<file path="src/rtl/loop_sequencer.sv">
// loop_sequencer
//   Initiator side of the perf_sys loop-limit interface. Steps a workload one
//   iteration at a time over a req/ack handshake, lets the loop limiter settle,
//   then commits the limiter's incremented count. A run ends on target reached,
//   limiter fail, ack timeout, bad count or abort.
//
// Ports
//   clk                     in   rising-edge clock
//   reset                   in   asynchronous, active-high
//   start                   in   1-cycle pulse, begins a run when idle
//   abort                   in   level, cancels the active run
//   target_loops    [15:0]  in   iterations requested, sampled on accepted start
//   iter_ack                in   workload finished current iteration
//   current_loop_actualize  in   limiter's incremented count (0 = rejected)
//   limit_fail              in   limiter fail flag
//   current_loop    [15:0]  out  committed loop count to limiter
//   stop                    out  1 = limiter halted, 0 = limiter checking
//   iter_req                out  request one workload iteration
//   busy                    out  run in progress
//   done                    out  1-cycle pulse, target reached
//   error                   out  sticky, run ended abnormally
//   error_code      [1:0]   out  00 none, 01 limit, 10 ack timeout, 11 bad count
//   loops_done      [15:0]  out  final committed count of last run
//
// state  | meaning
// S_IDLE   | waiting for start
// S_ISSUE  | iter_req high, ack timer running
// S_SETTLE | waiting for limiter outputs, then sample once
// S_DONE   | target reached, done pulse
// S_FAIL   | run ended abnormally, error raised
module loop_sequencer #(
  parameter int LIM_LAT     = 2,
  parameter int ACK_TIMEOUT = 255
) (
  input  logic        clk,
  input  logic        reset,
  input  logic        start,
  input  logic        abort,
  input  logic [15:0] target_loops,
  input  logic        iter_ack,
  input  logic [15:0] current_loop_actualize,
  input  logic        limit_fail,
  output logic [15:0] current_loop,
  output logic        stop,
  output logic        iter_req,
  output logic        busy,
  output logic        done,
  output logic        error,
  output logic [1:0]  error_code,
  output logic [15:0] loops_done
);

  localparam int SW = (LIM_LAT < 1) ? 1 : $clog2(LIM_LAT + 1);
  localparam logic [SW-1:0] LAT_LOAD = SW'(LIM_LAT);
  // Down-counter: ISSUE lasts at most ACK_TIMEOUT cycles (terminal count 0).
  localparam logic [7:0]    ACK_LOAD = 8'(ACK_TIMEOUT - 1);

  localparam logic [1:0] CODE_NONE  = 2'b00;
  localparam logic [1:0] CODE_LIMIT = 2'b01;
  localparam logic [1:0] CODE_TMO   = 2'b10;
  localparam logic [1:0] CODE_BAD   = 2'b11;

  typedef enum logic [2:0] {
    S_IDLE,
    S_ISSUE,
    S_SETTLE,
    S_DONE,
    S_FAIL
  } state_t;

  state_t          state, state_nx;
  logic [15:0]     target_q, target_nx;
  logic [15:0]     cur_nx, ld_nx;
  logic [7:0]      ack_tmr, ack_nx;
  logic [SW-1:0]   set_tmr, set_nx;
  logic            err_nx;
  logic [1:0]      code_nx;
  logic            count_ok;

  // 17-bit compare so a count of 0xFFFF never matches a wrapped 0.
  assign count_ok = ({1'b0, current_loop_actualize} == ({1'b0, current_loop} + 17'd1));

  always_ff @(posedge clk or posedge reset) begin
    if (reset) begin
      state        <= S_IDLE;
      target_q     <= '0;
      current_loop <= '0;
      loops_done   <= '0;
      ack_tmr      <= '0;
      set_tmr      <= '0;
      error        <= 1'b0;
      error_code   <= CODE_NONE;
    end else begin
      state        <= state_nx;
      target_q     <= target_nx;
      current_loop <= cur_nx;
      loops_done   <= ld_nx;
      ack_tmr      <= ack_nx;
      set_tmr      <= set_nx;
      error        <= err_nx;
      error_code   <= code_nx;
    end
  end

  always_comb begin
    state_nx  = state;
    target_nx = target_q;
    cur_nx    = current_loop;
    ld_nx     = loops_done;
    ack_nx    = ack_tmr;
    set_nx    = set_tmr;
    err_nx    = error;
    code_nx   = error_code;

    case (state)
      S_IDLE: begin
        if (start) begin
          target_nx = target_loops;
          cur_nx    = '0;
          err_nx    = 1'b0;
          code_nx   = CODE_NONE;
          if (target_loops == 16'd0) begin
            ld_nx    = '0;
            state_nx = S_DONE;
          end else begin
            ack_nx   = ACK_LOAD;
            state_nx = S_ISSUE;
          end
        end
      end

      S_ISSUE: begin
        if (abort) begin
          ld_nx    = current_loop;
          err_nx   = 1'b0;
          code_nx  = CODE_NONE;
          state_nx = S_IDLE;
        end else if (iter_ack) begin
          // An ack arriving on the last allowed cycle still counts.
          set_nx   = LAT_LOAD;
          state_nx = S_SETTLE;
        end else if (ack_tmr == 8'd0) begin
          err_nx   = 1'b1;
          code_nx  = CODE_TMO;
          state_nx = S_FAIL;
        end else begin
          ack_nx = ack_tmr - 8'd1;
        end
      end

      S_SETTLE: begin
        if (abort) begin
          ld_nx    = current_loop;
          err_nx   = 1'b0;
          code_nx  = CODE_NONE;
          state_nx = S_IDLE;
        end else if (set_tmr != '0) begin
          set_nx = set_tmr - SW'(1);
        end else if (limit_fail) begin
          err_nx   = 1'b1;
          code_nx  = CODE_LIMIT;
          state_nx = S_FAIL;
        end else if (!count_ok) begin
          err_nx   = 1'b1;
          code_nx  = CODE_BAD;
          state_nx = S_FAIL;
        end else begin
          cur_nx = current_loop_actualize;
          if (current_loop_actualize == target_q) begin
            state_nx = S_DONE;
          end else begin
            ack_nx   = ACK_LOAD;
            state_nx = S_ISSUE;
          end
        end
      end

      S_DONE: begin
        ld_nx    = current_loop;
        state_nx = S_IDLE;
      end

      S_FAIL: begin
        ld_nx    = current_loop;
        state_nx = S_IDLE;
      end

      default: state_nx = S_IDLE;
    endcase
  end

  assign busy     = (state == S_ISSUE) || (state == S_SETTLE);
  assign stop     = !busy;
  assign iter_req = (state == S_ISSUE);
  assign done     = (state == S_DONE);

endmodule
</file>
<file path="config.mk">
export PLATFORM = asap7
export DESIGN_NAME = loop_sequencer
export DESIGN_NICKNAME = d
export VERILOG_FILES = /design/src/rtl/loop_sequencer.sv
export SDC_FILE = /design/constraint.sdc
export NUM_CORES = 1
export LEC_CHECK = 0
export ABC_AREA = 1
export BUFFER_PORTS_ARGS = -buffer_cell BUFx4_ASAP7_75t_R
export CAP_MARGIN = 20
export CORE_UTILIZATION = 23
export CORNER = BC
export DETAILED_ROUTE_END_ITERATION = 6
export GPL_TIMING_DRIVEN = 0
export PLACE_DENSITY = 0.38
export SYNTH_ARGS = -nofsm -noshare
export SYNTH_HDL_FRONTEND = slang
export SYNTH_SLANG_ARGS = --single-unit
</file>
<file path="constraint.sdc">
# times in ps, capacitances in fF
create_clock -name clk -period 372 [get_ports clk]
set_input_delay 37.2 -clock clk [delete_from_list [all_inputs] [get_ports clk]]
set_output_delay 37.2 -clock clk [all_outputs]
set_load 5 [all_outputs]
</file>
# Yosys cells after proc, flatten, opt, wreduce, memory -nomap -nowiden
# Cells that the tools add are included.
# op_classes
mux,55
add_sub_neg,3
n_reduce_logical,19
n_eq_ne,25
# ops
cell,n
$mux W16,8
$mux W8,10
$pmux W16 S3,1
$pmux W16 S2,1
$mux W2,14
$ne A2 B2 Y1 const B,13
$mux W3,8
$pmux W8 S3,1
$add A16 B1 Y17 const B,1
$eq A16 B17 Y1,1
$eq A16 B16 Y1,1
$logic_not A16 Y1,1
$reduce_and A6 Y1,2
$reduce_and A11 Y1,1
$pmux W3 S3,1
$logic_not A8 Y1,1
$mux W1,8
$sub A8 B1 Y8 const B,1
$eq A3 B2 Y1 const B,2
$ne A3 B3 Y1 const B,2
$pmux W2 S3,1
$reduce_bool A2 Y1,3
$reduce_bool A3 Y1,2
$reduce_and A5 Y1,1
16 further kinds,17
# word_totals
wordCells,110
out_inout_bits,39
in_bits,38
reg_bits,64

# Longest topological paths before layout
# Gate-level depths: netlist (run 1).
# depth
word_depth,7
depth_mapped,15
depth_no_buf,13

# Worst setup path after synthesis (run 1)
# Ideal clock, no wire load.
# synth_timing
kind,flip-flop to flip-flop
start,register state[2]
end,register ack_tmr[1]
period_less_slack_ps,271.7
t_arrival_ps,256.7
t_required_ps,357.0
path_stages_with_launch,12
setup_slack_ps,100.3
n_path_buf,2
setup_time_ps,15.0
path_cell_list,DFFASRHQNx1 -> INVx1 -> OR3x1 -> BUFx2 -> INVx3 -> NAND2x1 -> AND4x1 -> NAND3x1 -> NOR3x1 -> BUFx2 -> AO21x1 -> NAND2x1
# synth_via
elab_chain_len,3
word_cells_on_any_way,16
classes_between,eq/ne: 12; mux: 1; reduce/logical: 3
# synth_rtl
element,line,source
start: declaration,71,"state_t state, state_nx;"
start signal: assignment,94,state <= state_nx;
$eq A3 B1 Y1 (*),--,
via iter_req,45,"output logic iter_req,"
$ne A2 B2 Y1 (no line) or $reduce_bool A3 Y1 (tied branches),--,
$reduce_and A11 Y1 (no line),--,
end signal: assignment,98,ack_tmr <= ack_nx;
end: declaration,74,"logic [7:0] ack_tmr, ack_nx;"
# Mark *: on every way through the listed nets, which the timed path passes. The rest lies on a longest branch.
# A chain may end at the register's enable or synchronous reset.

# Worst setup path in the final report (run 1)
# layout_timing
start,register state[2]
end,register ack_tmr[2]
# layout_via
elab_chain_len,3
word_cells_on_any_way,16
classes_between,eq/ne: 12; mux: 1; reduce/logical: 3
# layout_rtl
element,line,source
$eq A3 B2 Y1 (tied with other cells),115,case (state)
$ne A2 B2 Y1 (no line) or $reduce_bool A3 Y1 (tied branches),--,
$reduce_and A11 Y1 (no line),--,
# Several ways; a longest one is shown, not always the timed one.

==> results of run 1 <==
-- area by class of cell --
cell class              instances  area (µm²)
clock inverters                 6       0.510
tie cells                      64        2.80
fillers                      1550         229
flip-flops and latches         64        24.3
clock buffers                  10        1.15
well taps                     132        3.85
inverters                      85        3.78
repair buffers                 76        7.98
plain buffers                  23        2.30
multi-input cells             405        44.6
-- registers in the layout, summed over array words and instances (netlist names) --
name	count
ack_tmr	8
current_loop	16
error	1
error_code	2
loops_done	16
set_tmr	2
state	3
target_q	16
-- how the worst max path moves through the flow --
stage | cells past startpoint | endpoint | slack, ps | startpoint
finish | 11 | ack_tmr[2]$_DFFE_PP0P_ | 59 | state[2]$_DFFE_PP0P_
global route | 13 | current_loop[14]$_DFFE_PP0P_ | 41 | current_loop[9]$_DFFE_PP0P_
CTS | 13 | current_loop[14]$_DFFE_PP0P_ | 56 | current_loop[9]$_DFFE_PP0P_
detailed placement | 13 | current_loop[14]$_DFFE_PP0P_ | 59 | current_loop[9]$_DFFE_PP0P_
global placement | 13 | current_loop[14]$_DFFE_PP0P_ | 57 | current_loop[9]$_DFFE_PP0P_
floorplan | 11 | ack_tmr[1]$_DFFE_PP0P_ | 100 | state[2]$_DFFE_PP0P_
-- placed cells by master (no fill, tap or decap), drive strengths merged --
cell type,n
BUF,109
NAND2,102
INV,91
DFFASRHQN,64
TIEHI,64
NOR2,58
AND3,38
NAND3,36
OAI21,32
AO21,31
XOR2,31
XNOR2,19
OA21,18
AND2,10
OR4,7
AOI21,7
NOR3,7
AND4,2
OR3,1
OA211,1
OR2,1
OAI22,1
AND5,1
OR5,1
AOI22,1
-- synthesized netlist by cell type, types with 2 or more instances --
library cell,n
INVx1,83
BUFx3,2
AND3x1,38
AO21x1,31
OR4x1,7
BUFx2,14
XOR2x2,29
NAND3x1,36
XOR2x1,2
XNOR2x2,19
OA21x2,18
NOR2x2,4
NAND2x2,4
BUFx6f,5
NAND2x1,98
OAI21x1,32
AND4x1,2
AND2x2,10
DFFASRHQNx1,64
AOI21x1,7
NOR2x1,54
NOR3x1,6
-- logic make-up after synthesis --
| logic type | after synthesis | share of synthesized area |
|---|---|---|
| AND/OR/NAND/NOR | 264 | 0.361 |
| flip-flops | 64 | 0.324 |
| AO/OA/AOI/OAI | 91 | 0.127 |
| XOR/XNOR | 50 | 0.107 |
| buffers and inverters | 108 | 0.0809 |
| other | 1 | 0.000584 |
-- through the flow --
step | power, mW | instance area (µm²) | hold slack [ps] | utilization | worst slack (ps)
floorplan | 1.49 | 77.7 | 35.8 | - | 100
global placement | 1.71 | 89.2 | 37.4 | 0.278 | 57.1
detailed placement | 1.72 | 89.5 | 37.3 | 0.279 | 58.7
CTS | 1.92 | 91.2 | 3.58 | 0.285 | 56.0
global route | 1.98 | 91.2 | 2.40 | 0.285 | 40.8
finish | 1.90 | 91.2 | 5.96 | 0.285 | 59.0
-- per-layer routing --
metal,track usage,wire length (µm),share of wire,vias to the layer above
M7,0,0,0,-
M6,0,0,0,0
M5,0.0149,50,0.027,0
M4,0.0147,90,0.049,35
M3,0.111,866,0.47,181
M2,0.135,838,0.45,2874
M1,-,-,-,2060
-- worst reg2reg max path: cells and delay by family (launching register included) --
family                 cells  stage delay (ps)
buffers and inverters      3               69
DFF                        1               57
and+or+nand+nor            8              176
-- power breakdown --
group | internal [mW] | switching, mW | leakage (nW)
combinational | 0.515 | 0.717 | 42.2
clock | 0.0857 | 0.114 | 1.29
sequential | 0.384 | 0.0835 | 7.09
total | 0.984 | 0.915 | 50.6
==> key figures, run 1 <==
STA
  • Fin crit share: 0.842
  • Min Tclk post-route: 313 ps
  • Worst-Margin Slew: 127 ps
  • RSZ-0062 raised after global routing: false
  • # setup viols final: 0
  • Final Slew Violations: 0
  • Slew headroom: 0.604
  • Clock Skew: 3.78 ps
  • Fmax: 3190 MHz
  • Final Hold Vio Count: 0
  • Setup tns final: 0 ps

Hold path
  • Hold_sp: abort
  • Hold Crit Class: primary input to flip-flop
  • Worst hold stages: 2
  • Worst Hold Path EP: set_tmr[1]$_DFFE_PP0P_

Logic synthesis
  • Async S/R FF share, synth: 1.00
  • Synthesized area per cell: 0.130 µm²
  • Post-synthesis instance total: 578
  • Most used DFF post-synth: DFFASRHQNx1
  • Share of the yosys chip area belonging to registers: 0.324
  • Synthesized flop and latch total: 64
  • Ranking of synthesized cells by area: DFFASRHQNx1 32%, NAND2x1 11%, NAND3x1 7.7%
  • YS warnings: 1
  • Area leader, netlist: DFFASRHQNx1
  • Post-Syn Area: 74.9 µm²
  • Yosys cell types: 35
  • Post-synth top area share: 0.324

Die
  • Die H: 20.1 µm
  • DIE AREA: 402 µm²
  • Die Span X: 20.1 µm
  • Core Box Area: 320 µm²
  • # rows: 66
  • IO Count: 77
  • Initial Utilization: 0.234

Worst setup path
  • Critical path capture point type: flip-flop
  • Slowest CP cell: DFFASRHQNx1
  • Reg-to-Reg Start: state[2]$_DFFE_PP0P_
  • Worst setup SP type: flip-flop
  • WP buf/inv: 3
  • Largest stage delay, worst path: 57 ps
  • Critical-path cell list: INVx1 > NOR2x1 > NAND2x1 > NOR2x1 > INVx1 > AND4x1 > NAND3x1 > NOR3x1 > BUFx2 > NAND3x1 > NAND2x1
  • Worst-case reg-to-reg path depth: 11
  • WP data required: 407 ps
  • Crit path max fanout: 10
  • Crit path kind: flip-flop to flip-flop
  • Crit Reg-Reg Endpoint: ack_tmr[2]$_DFFE_PP0P_
  • Worst R2R Setup Slack: 59 ps
  • Largest delay contributor family on the critical path: simple AND/OR/NAND/NOR gates
  • CP arrival: 349 ps

Route
  • DRT iter0 DRCs: 55
  • First-pass DRT Iterations: 4
  • Drt wl/cell: 2.13 µm
  • Via count: 5150
  • Vias per std cell: 5.95
  • DRT antenna net count: 0
  • DRC: 0
  • Final wirelength: 1850 µm

Power
  • Maximum VDD drop: 3.71 mV
  • Pwr/cell area: 20800 nW/µm²
  • Leakage: 50.6 nW

Final layout
  • Nets@finish: 766
  • Layout Cells excl Fill: 865
  • Syn-to-layout area delta: 21.7%
  • Share of layout cells above drive strength 1: 0.280
  • Diode count: 0

Clocking
  • CTS tree: built
  • CTS HTree Levels: 3
  • Clock transition at path regs: 18 ps
  • CTS Root Cell: BUFx4
  • Bufs on Longest Clock Path: 2
  • Post-CTS Setup Inserts: 0
  • Gates resized, CTS repair: 0
  • Sink Count: 64
  • Worst-Skew Late Latency: 49 ps
  • Post-CTS Hold Buffers: 0
  • CTS buffer count: 9

Placement
  • Placed Cells: 849
  • Hpwl dp: 1540 µm
  • Placer Congestion: 0.554
  • Port-buffer cells: 75

Run
  • Maxcap violations: 0

Global route
  • Vias in the first global route: 4958
  • Total Routing Usage GR: 0.0566
  • First-pass GRT wire length: 2790 µm
  • Total gr overflow: 0
  • Largest net degree at the start of global routing: 34

Run status
  • Status: finished, final reports clean
Note: power is estimated with default switching activity, not from simulation.
==> inputs of run 2 (changes only) <==
Settings changed: ABC_AREA 1 to 0, PLACE_DENSITY 0.38 to 0.39.
Clock period 372 ps to 275 ps, I/O delays scaled along.
==> run 2 against run 1 <==
- the run now ends with negative setup slack unresolved
- sequential share of layout area rose by 2.1 points
- critical path type unchanged
- largest power group unchanged
- combinational power rose by 12%
- via count fell by 1.8%
- sequential cell count did not move
- die area fell by 12%
- synthesized cell count fell by 18%
- clock power rose by 38%
==> key figures, run 2 <==
Logic synthesis
  • Ranking of synthesized cells by area: DFFASRHQNx1 38%, XNOR2x2 7.7%, OR3x1 5.3%
  • Post-synth top area share: 0.376 (+0.0518)
  • Yosys cell types: 34 (-2.9%)
  • Synthesized area per cell: 0.137 µm² (+5.3%)
  • Post-Syn Area: 64.6 µm² (-14%)
  • Async S/R FF share, synth: 1.00 (unchanged)
  • YS warnings: 1 (unchanged)
  • Area leader, netlist: DFFASRHQNx1
  • Synthesized flop and latch total: 64 (unchanged)
  • Most used standard cell by instance count after synthesis: INVx1
  • Share of the yosys chip area belonging to registers: 0.376 (+0.0518)
  • Most used DFF post-synth: DFFASRHQNx1
  • Post-synthesis instance total: 473 (-18%)
  • Most common library cells after synthesis: 66 x INVx1, 64 x DFFASRHQNx1, 39 x OR3x1

Worst setup path
  • CP arrival: 321 ps (-27 ps)
  • Crit path max fanout: 7 (-3)
  • Crit. Startpoint: current_loop[1]$_DFFE_PP0P_
  • Crit path kind: flip-flop to flip-flop
  • Reg-to-Reg Start: current_loop[1]$_DFFE_PP0P_
  • Critical path capture point type: flip-flop
  • WP data required: 309 ps (-99 ps)
  • Worst setup SP type: flip-flop

Route
  • Via count: 5055 (-1.8%)
  • Drt wl/cell: 2.31 µm (+8.1%)
  • First-pass DRT Iterations: 3 (-1)
  • DRT antenna net count: 0 (unchanged)
  • DRT iter0 DRCs: 99 (+80%)
  • DRC: 0 (unchanged)
  • Final wirelength: 1820 µm (-1.1%)
  • Vias per std cell: 6.39 (+7.3%)

Final layout
  • Final Util: 0.307 (+0.0228)
  • Top flop regs: current_loop x16, loops_done x16, target_q x16
  • Syn-to-layout area delta: 30.8%
  • Diode count: 0 (unchanged)
  • Nets@finish: 703 (-8.2%)
  • Fillers: 1372 (-11%)
  • Commonest non-fill, non-tap cell in the layout: BUFx4
  • Most frequent cells in the layout: 84 x BUFx4, 65 x INVx1, 64 x DFFASRHQNx1, 64 x TIEHIx1, 39 x OR3x1
  • Share of layout cells above drive strength 1: 0.433 (+0.154)

STA
  • Final Hold Vio Count: 0 (unchanged)
  • Fin crit share: 1.05 (+0.204)
  • Slew headroom: 0.650 (+0.0460)
  • Worst-Margin Slew: 112 ps (-14.7 ps)
  • Min Tclk post-route: 287 ps (-25.6 ps)
  • Hold Worst Slack: 0.894 ps (-5.07 ps)
  • # setup viols final: 27 (+27)
  • Fmax: 3480 MHz (+8.9%)
  • RSZ-0062 raised after global routing: true
  • Final WS setup: -12.4 ps (-71.4 ps)
  • Clock Skew: 3.48 ps (-0.300 ps)
  • Final Slew Violations: 0 (unchanged)

Clocking
  • Bufs on Longest Clock Path: 2 (unchanged)
  • Sink Count: 64 (unchanged)
  • Clock transition at path regs: 16 ps (about the same)
  • CTS tree: built
  • CTS HTree Levels: 3 (unchanged)
  • CTS buffer count: 9 (unchanged)
  • Worst-Skew Late Latency: 47 ps (-2 ps)
  • CTS Root Cell: BUFx4

Placement
  • Placer Congestion: 0.551 (-0.63%)
  • Port-buffer cells: 75 (unchanged)
  • Hpwl dp: 1350 µm (-12%)

Global route
  • First-pass GRT wire length: 2710 µm (-2.9%)
  • Vias in the first global route: 4752 (-4.2%)
  • Total gr overflow: 0 (unchanged)
  • Largest net degree at the start of global routing: 38 (+12%)
  • Total Routing Usage GR: 0.0640 (+0.00736)

Die
  • # rows: 61 (-7.6%)
  • Die H: 18.8 µm (-6.4%)
  • IO Count: 77 (unchanged)
  • Initial Utilization: 0.235 (+0.00121)
  • Core Box Area: 275 µm² (-14%)
  • DIE AREA: 352 µm² (-12%)
  • Die Span X: 18.8 µm (-6.4%)

Hold path
  • Hold Crit Class: primary input to async pin

Run
  • Maxcap violations: 0 (unchanged)

Run status
  • Failing checks: negative setup slack
  • Status: complete, but fails checks

Power
  • Power consumption: 2.21 mW (+16%)
  • Leakage: 49.6 nW (-1.9%)
  • Maximum VDD drop: 6.62 mV (+79%)
  • Pwr/cell area: 26200 nW/µm² (+26%)
==> run 2: changes by cell type in the layout (fill, tap and decap cells not counted), sizes merged, moves of 23 or more <==
| cell | before | now |
|---|---|---|
| NOR2 | 58 | 9 |
| NAND3 | 36 | 1 |
| INV | 91 | 68 |
| BUF | 109 | 159 |
| AND3 | 38 | 14 |
| NAND2 | 102 | 26 |
| OR3 | 1 | 39 |
==> run 2: power breakdown <==
group	internal [mW]	total [mW]	switching, mW	leakage [nW]
sequential	0.449	0.551	0.101	7.12
clock	0.143	0.276	0.132	1.36
combinational	0.684	1.38	0.700	41.2
==> run 2: worst max-delay path: stages, from the launching register on <==
cell,delay [ps]
DFFASRHQNx1,47
OR4x1,31
BUFx6f,16
BUFx6f,13
OR4x1,25
XNOR2x2,20
OR4x1,26
OR4x1,35
OAI21x1,22
BUFx3,21
AO21x1,14
==> run 2: cell type report <==
| cell class | instances | area, µm² | area share |
|---|---|---|---|
| Inverter | 66 | 2.90 | 0.0343 |
| Buffer | 25 | 2.30 | 0.0273 |
| Multi-Input combinational cell | 314 | 34.9 | 0.413 |
| Tap cell | 122 | 3.56 | 0.0421 |
| Clock buffer | 13 | 1.57 | 0.0186 |
| Timing Repair Buffer | 121 | 12.0 | 0.142 |
| Tie cell | 64 | 2.80 | 0.0331 |
| Sequential cell | 64 | 24.3 | 0.287 |
| Clock inverter | 2 | 0.146 | 0.00173 |
==> run 2: worst paths after layout <==
check,slack (ps),depth (start not counted),endpoint
worst min-delay path,0.9,2,loops_done[10]$_DFFE_PP0P_
worst min register to register,38,1,loops_done[7]$_DFFE_PP0P_
worst max register to register,-12,10,current_loop[9]$_DFFE_PP0P_
worst max-delay path,-12,10,current_loop[9]$_DFFE_PP0P_
max in group asynchronous,206,3,target_q[0]$_DFFE_PP0P_
min in group clk,7,3,set_tmr[0]$_DFFE_PP0P_
==> run 2: cells by family after synthesis <==
logic type | Yosys count | share of synthesized area
and+or+nand+nor | 157 | 0.227
other | 1 | 0.000677
AOI/OAI and AO/OA | 116 | 0.211
buffers and inverters | 94 | 0.0831
DFF | 64 | 0.376
xor gates and xnor gates | 41 | 0.102
==> run 2: stage by stage <==
step	cells	TNS [ps]	instance area [µm²]	setup slack [ps]
2_1_floorplan	536	-139	67.4	-8.89
3_3_place_gp	733	-726	78.6	-33.3
3_5_place_dp	734	-696	79.0	-32.3
4_1_cts	787	-410	83.9	-19.9
5_1_grt	791	-442	84.5	-20.1
6_report	791	-255	84.5	-12.4
==> run 2: timing repair <==
action | in CTS | in global routing
cloned | 1 | 1
setup buffers | 22 | 5
resized for setup | 2 | 5
hold buffers | 16 | 0
pin swaps | 13 | 10
endpoints found under the setup margin | 30 | 40
endpoints found under the hold margin | 16 | 0
==> run 2: per-layer routing <==
| metal | vias to the layer above | track usage | routed length [µm] |
|---|---|---|---|
| M7 | - | 0 | 0 |
| M5 | 0 | 0.0177 | 48 |
| M6 | 0 | 0 | 0 |
| M1 | 1933 | - | - |
| M4 | 43 | 0.0157 | 108 |
| M3 | 225 | 0.119 | 834 |
| M2 | 2854 | 0.161 | 832 |
==> inputs of run 3 (changes only) <==
--- a/config.mk
+++ b/config.mk
@@ -9,3 +9,3 @@
 export BUFFER_PORTS_ARGS = -buffer_cell BUFx4_ASAP7_75t_R
-export CAP_MARGIN = 20
+export CAP_MARGIN = 15
 export CORE_UTILIZATION = 23
@@ -15,2 +15,3 @@
 export PLACE_DENSITY = 0.39
+export SLEW_MARGIN = 20
 export SYNTH_ARGS = -nofsm -noshare
==> constraint.sdc (replaced) <==
# times in ps, capacitances in fF
create_clock -name clk -period 275 [get_ports clk]
set_input_delay 55 -clock clk [delete_from_list [all_inputs] [get_ports clk]]
set_output_delay 55 -clock clk [all_outputs]
set_load 5 [all_outputs]
==> run 3 against run 2 <==
- the flow still finishes with violations (negative setup slack)
- sequential power about the same
- wire length is 1.3% lower
- sequential share of layout area up 0.25 points
- count of clock-buffer cells in the layout unchanged
- cell count decreased by 1.9%
- critical path type unchanged
- largest power group unchanged
==> key figures, run 3 (synthesized netlist as in run 2, its figures left out) <==
Worst setup path
  • Crit path kind: flip-flop to flip-flop
  • Worst setup SP type: flip-flop
  • WP buf/inv: 3 (unchanged)
  • Slowest CP cell: DFFASRHQNx1
  • WP data required: 319 ps (+10 ps)
  • Crit path max fanout: 10 (+3)
  • Largest delay contributor family on the critical path: simple AND/OR/NAND/NOR gates
  • Critical-path cell list: OR4x1 > BUFx6f > BUFx6f > OR4x1 > XNOR2x2 > OR4x1 > OR4x1 > BUFx3 > OA211x2 > AO21x2
  • CP arrival: 329 ps (+8 ps)
  • Largest stage delay, worst path: 48 ps (about the same)
  • Critical path capture point type: flip-flop
  • Top cell by count, worst path: OR4x1

Final layout
  • Final Util: 0.305 (-0.00265)
  • Sequential cell area: 24.3 µm² (unchanged)
  • Commonest non-fill, non-tap cell in the layout: BUFx4
  • Area of the multi-input gates: 35.1 µm² (+0.33%)
  • Fillers: 1347 (-1.8%)
  • Diode count: 0 (unchanged)
  • Syn-to-layout area delta: 29.7%
  • Layout Cells excl Fill: 776 (-1.9%)
  • Fin area: 83.8 µm² (-0.86%)
  • Most frequent cells in the layout: 84 x BUFx4, 64 x INVx1, 64 x DFFASRHQNx1, 64 x TIEHIx1, 37 x OR3x1
  • Share of layout cells above drive strength 1: 0.425 (-0.00841)
  • Top flop regs: current_loop x16, loops_done x16, target_q x16
  • Nets@finish: 688 (-2.1%)

Clocking
  • Post-CTS Hold Buffers: 0 (-16)
  • CTS tree: built
  • Clock transition at path regs: 17 ps (about the same)
  • Worst-Skew Late Latency: 47 ps (about the same)
  • Bufs on Longest Clock Path: 2 (unchanged)
  • CTS Root Cell: BUFx4
  • Sink Count: 64 (unchanged)
  • CTS HTree Levels: 3 (unchanged)
  • CTS buffer count: 9 (unchanged)

Run
  • Maxcap violations: 0 (unchanged)

Hold path
  • Hold Crit Class: primary input to async pin

Placement
  • Pre-CTS setup slack: -32.5 ps (-0.273 ps)
  • Placer Congestion: 0.551 (unchanged)
  • Placed inst area: 79.2 µm² (+0.33%)
  • Port-buffer cells: 75 (unchanged)
  • Placed Cells: 735 (+0.14%)
  • Hpwl dp: 1360 µm (+0.95%)

STA
  • Fmax: 3510 MHz (+0.88%)
  • Setup tns final: -192 ps (+62.7 ps)
  • Final Slew Violations: 0 (unchanged)
  • Clock Skew: 3.57 ps (+0.0930 ps)
  • Min Tclk post-route: 285 ps (-2.51 ps)
  • Fin crit share: 1.04 (-0.00912)
  • # setup viols final: 27 (unchanged)
  • Final Hold Vio Count: 0 (unchanged)
  • RSZ-0062 raised after global routing: true
  • Slew headroom: 0.745 (+0.0957)
  • Worst-Margin Slew: 81.4 ps (-30.6 ps)
  • Final WS setup: -9.93 ps (+2.51 ps)

Route
  • Final wirelength: 1800 µm (-1.3%)
  • Via count: 4999 (-1.1%)
  • DRT antenna net count: 0 (unchanged)
  • First-pass DRT Iterations: 3 (unchanged)
  • DRC: 0 (unchanged)
  • DRT iter0 DRCs: 106 (+7.1%)
  • Drt wl/cell: 2.32 µm (+0.65%)
  • Vias per std cell: 6.44 (+0.80%)

Power
  • Pwr/cell area: 26300 nW/µm² (+0.68%)
  • Maximum VDD drop: 7.11 mV (+7.4%)
  • Leakage: 49.7 nW (+0.16%)

Global route
  • Vias in the first global route: 4701 (-1.1%)
  • Largest net degree at the start of global routing: 30 (-21%)
  • First-pass GRT wire length: 2660 µm (-2.0%)
  • Total gr overflow: 0 (unchanged)
  • Total Routing Usage GR: 0.0629 (-0.00108)

Run status
  • Failing checks: negative setup slack
  • Status: complete, but fails checks

Die
  • DIE AREA: 352 µm² (unchanged)
  • Initial Utilization: 0.235 (unchanged)
  • IO Count: 77 (unchanged)
  • Core Box Area: 275 µm² (unchanged)
  • # rows: 61 (unchanged)
  • Die Span X: 18.8 µm (unchanged)
  • Die H: 18.8 µm (unchanged)
[run 3: path summary, 6_finish.rpt]
| path | from | to | slack (ps) | depth (start not counted) |
|---|---|---|---|---|
| max in group asynchronous | reset | current_loop[0]$_DFFE_PP0P_ | 190 | 3 |
| hold reg to reg | loops_done[12]$_DFFE_PP0P_ | loops_done[12]$_DFFE_PP0P_ | 38 | 1 |
| hold / removal | reset | loops_done[10]$_DFFE_PP0P_ | 26 | 2 |
| setup / recovery | current_loop[1]$_DFFE_PP0P_ | current_loop[2]$_DFFE_PP0P_ | -10 | 10 |
| min in group clk | target_loops[6] | target_q[6]$_DFFE_PP0P_ | 26 | 2 |
| setup reg to reg | current_loop[1]$_DFFE_PP0P_ | current_loop[2]$_DFFE_PP0P_ | -10 | 10 |
[run 3: worst reg2reg max path, delay by kind of cell (launching register included)]
| family | cells | stage delay [ps] |
|---|---|---|
| and+or+nand+nor | 4 | 115 |
| buffers and inverters | 3 | 52 |
| DFF | 1 | 48 |
| AOI/OAI and AO/OA | 2 | 47 |
| xor gates and xnor gates | 1 | 20 |
[run 3: stage by stage]
stage | hold slack (ps) | power (mW)
2_1_floorplan | 36.9 | 1.60
3_3_place_gp | 38.0 | 1.87
3_5_place_dp | 38.2 | 1.87
4_1_cts | 23.6 | 2.21
5_1_grt | 22.1 | 2.29
6_report | 25.8 | 2.21
[run 3: layout make-up]
type,count,area share
Tap cell,122,0.0425
Sequential cell,64,0.290
Buffer,23,0.0251
Tie cell,64,0.0334
Inverter,66,0.0348
Clock inverter,2,0.00174
Multi-Input combinational cell,314,0.418
Clock buffer,13,0.0188
Timing Repair Buffer,108,0.136
[run 3: routing by layer]
| metal | wire length, µm | track usage | vias to the layer above |
|---|---|---|---|
| M1 | - | - | 1903 |
| M2 | 807 | 0.156 | 2803 |
| M4 | 121 | 0.0178 | 46 |
| M6 | 0 | 0 | 0 |
| M5 | 53 | 0.0178 | 0 |
| M7 | 0 | 0 | - |
| M3 | 818 | 0.117 | 247 |
[run 3: what timing repair did]
action	CTS	global route
gates cloned	1	0
gates resized for setup	3	7
setup buffers	24	6
pin swaps	14	11
endpoints found under the setup margin	31	40
[run 3: power by group]
| part | switching [mW] | internal [mW] | total, mW |
|---|---|---|---|
| logic | 0.700 | 0.681 | 1.38 |
| clock network | 0.133 | 0.143 | 0.276 |
| registers | 0.101 | 0.449 | 0.550 |
| total | 0.933 | 1.27 | 2.21 |
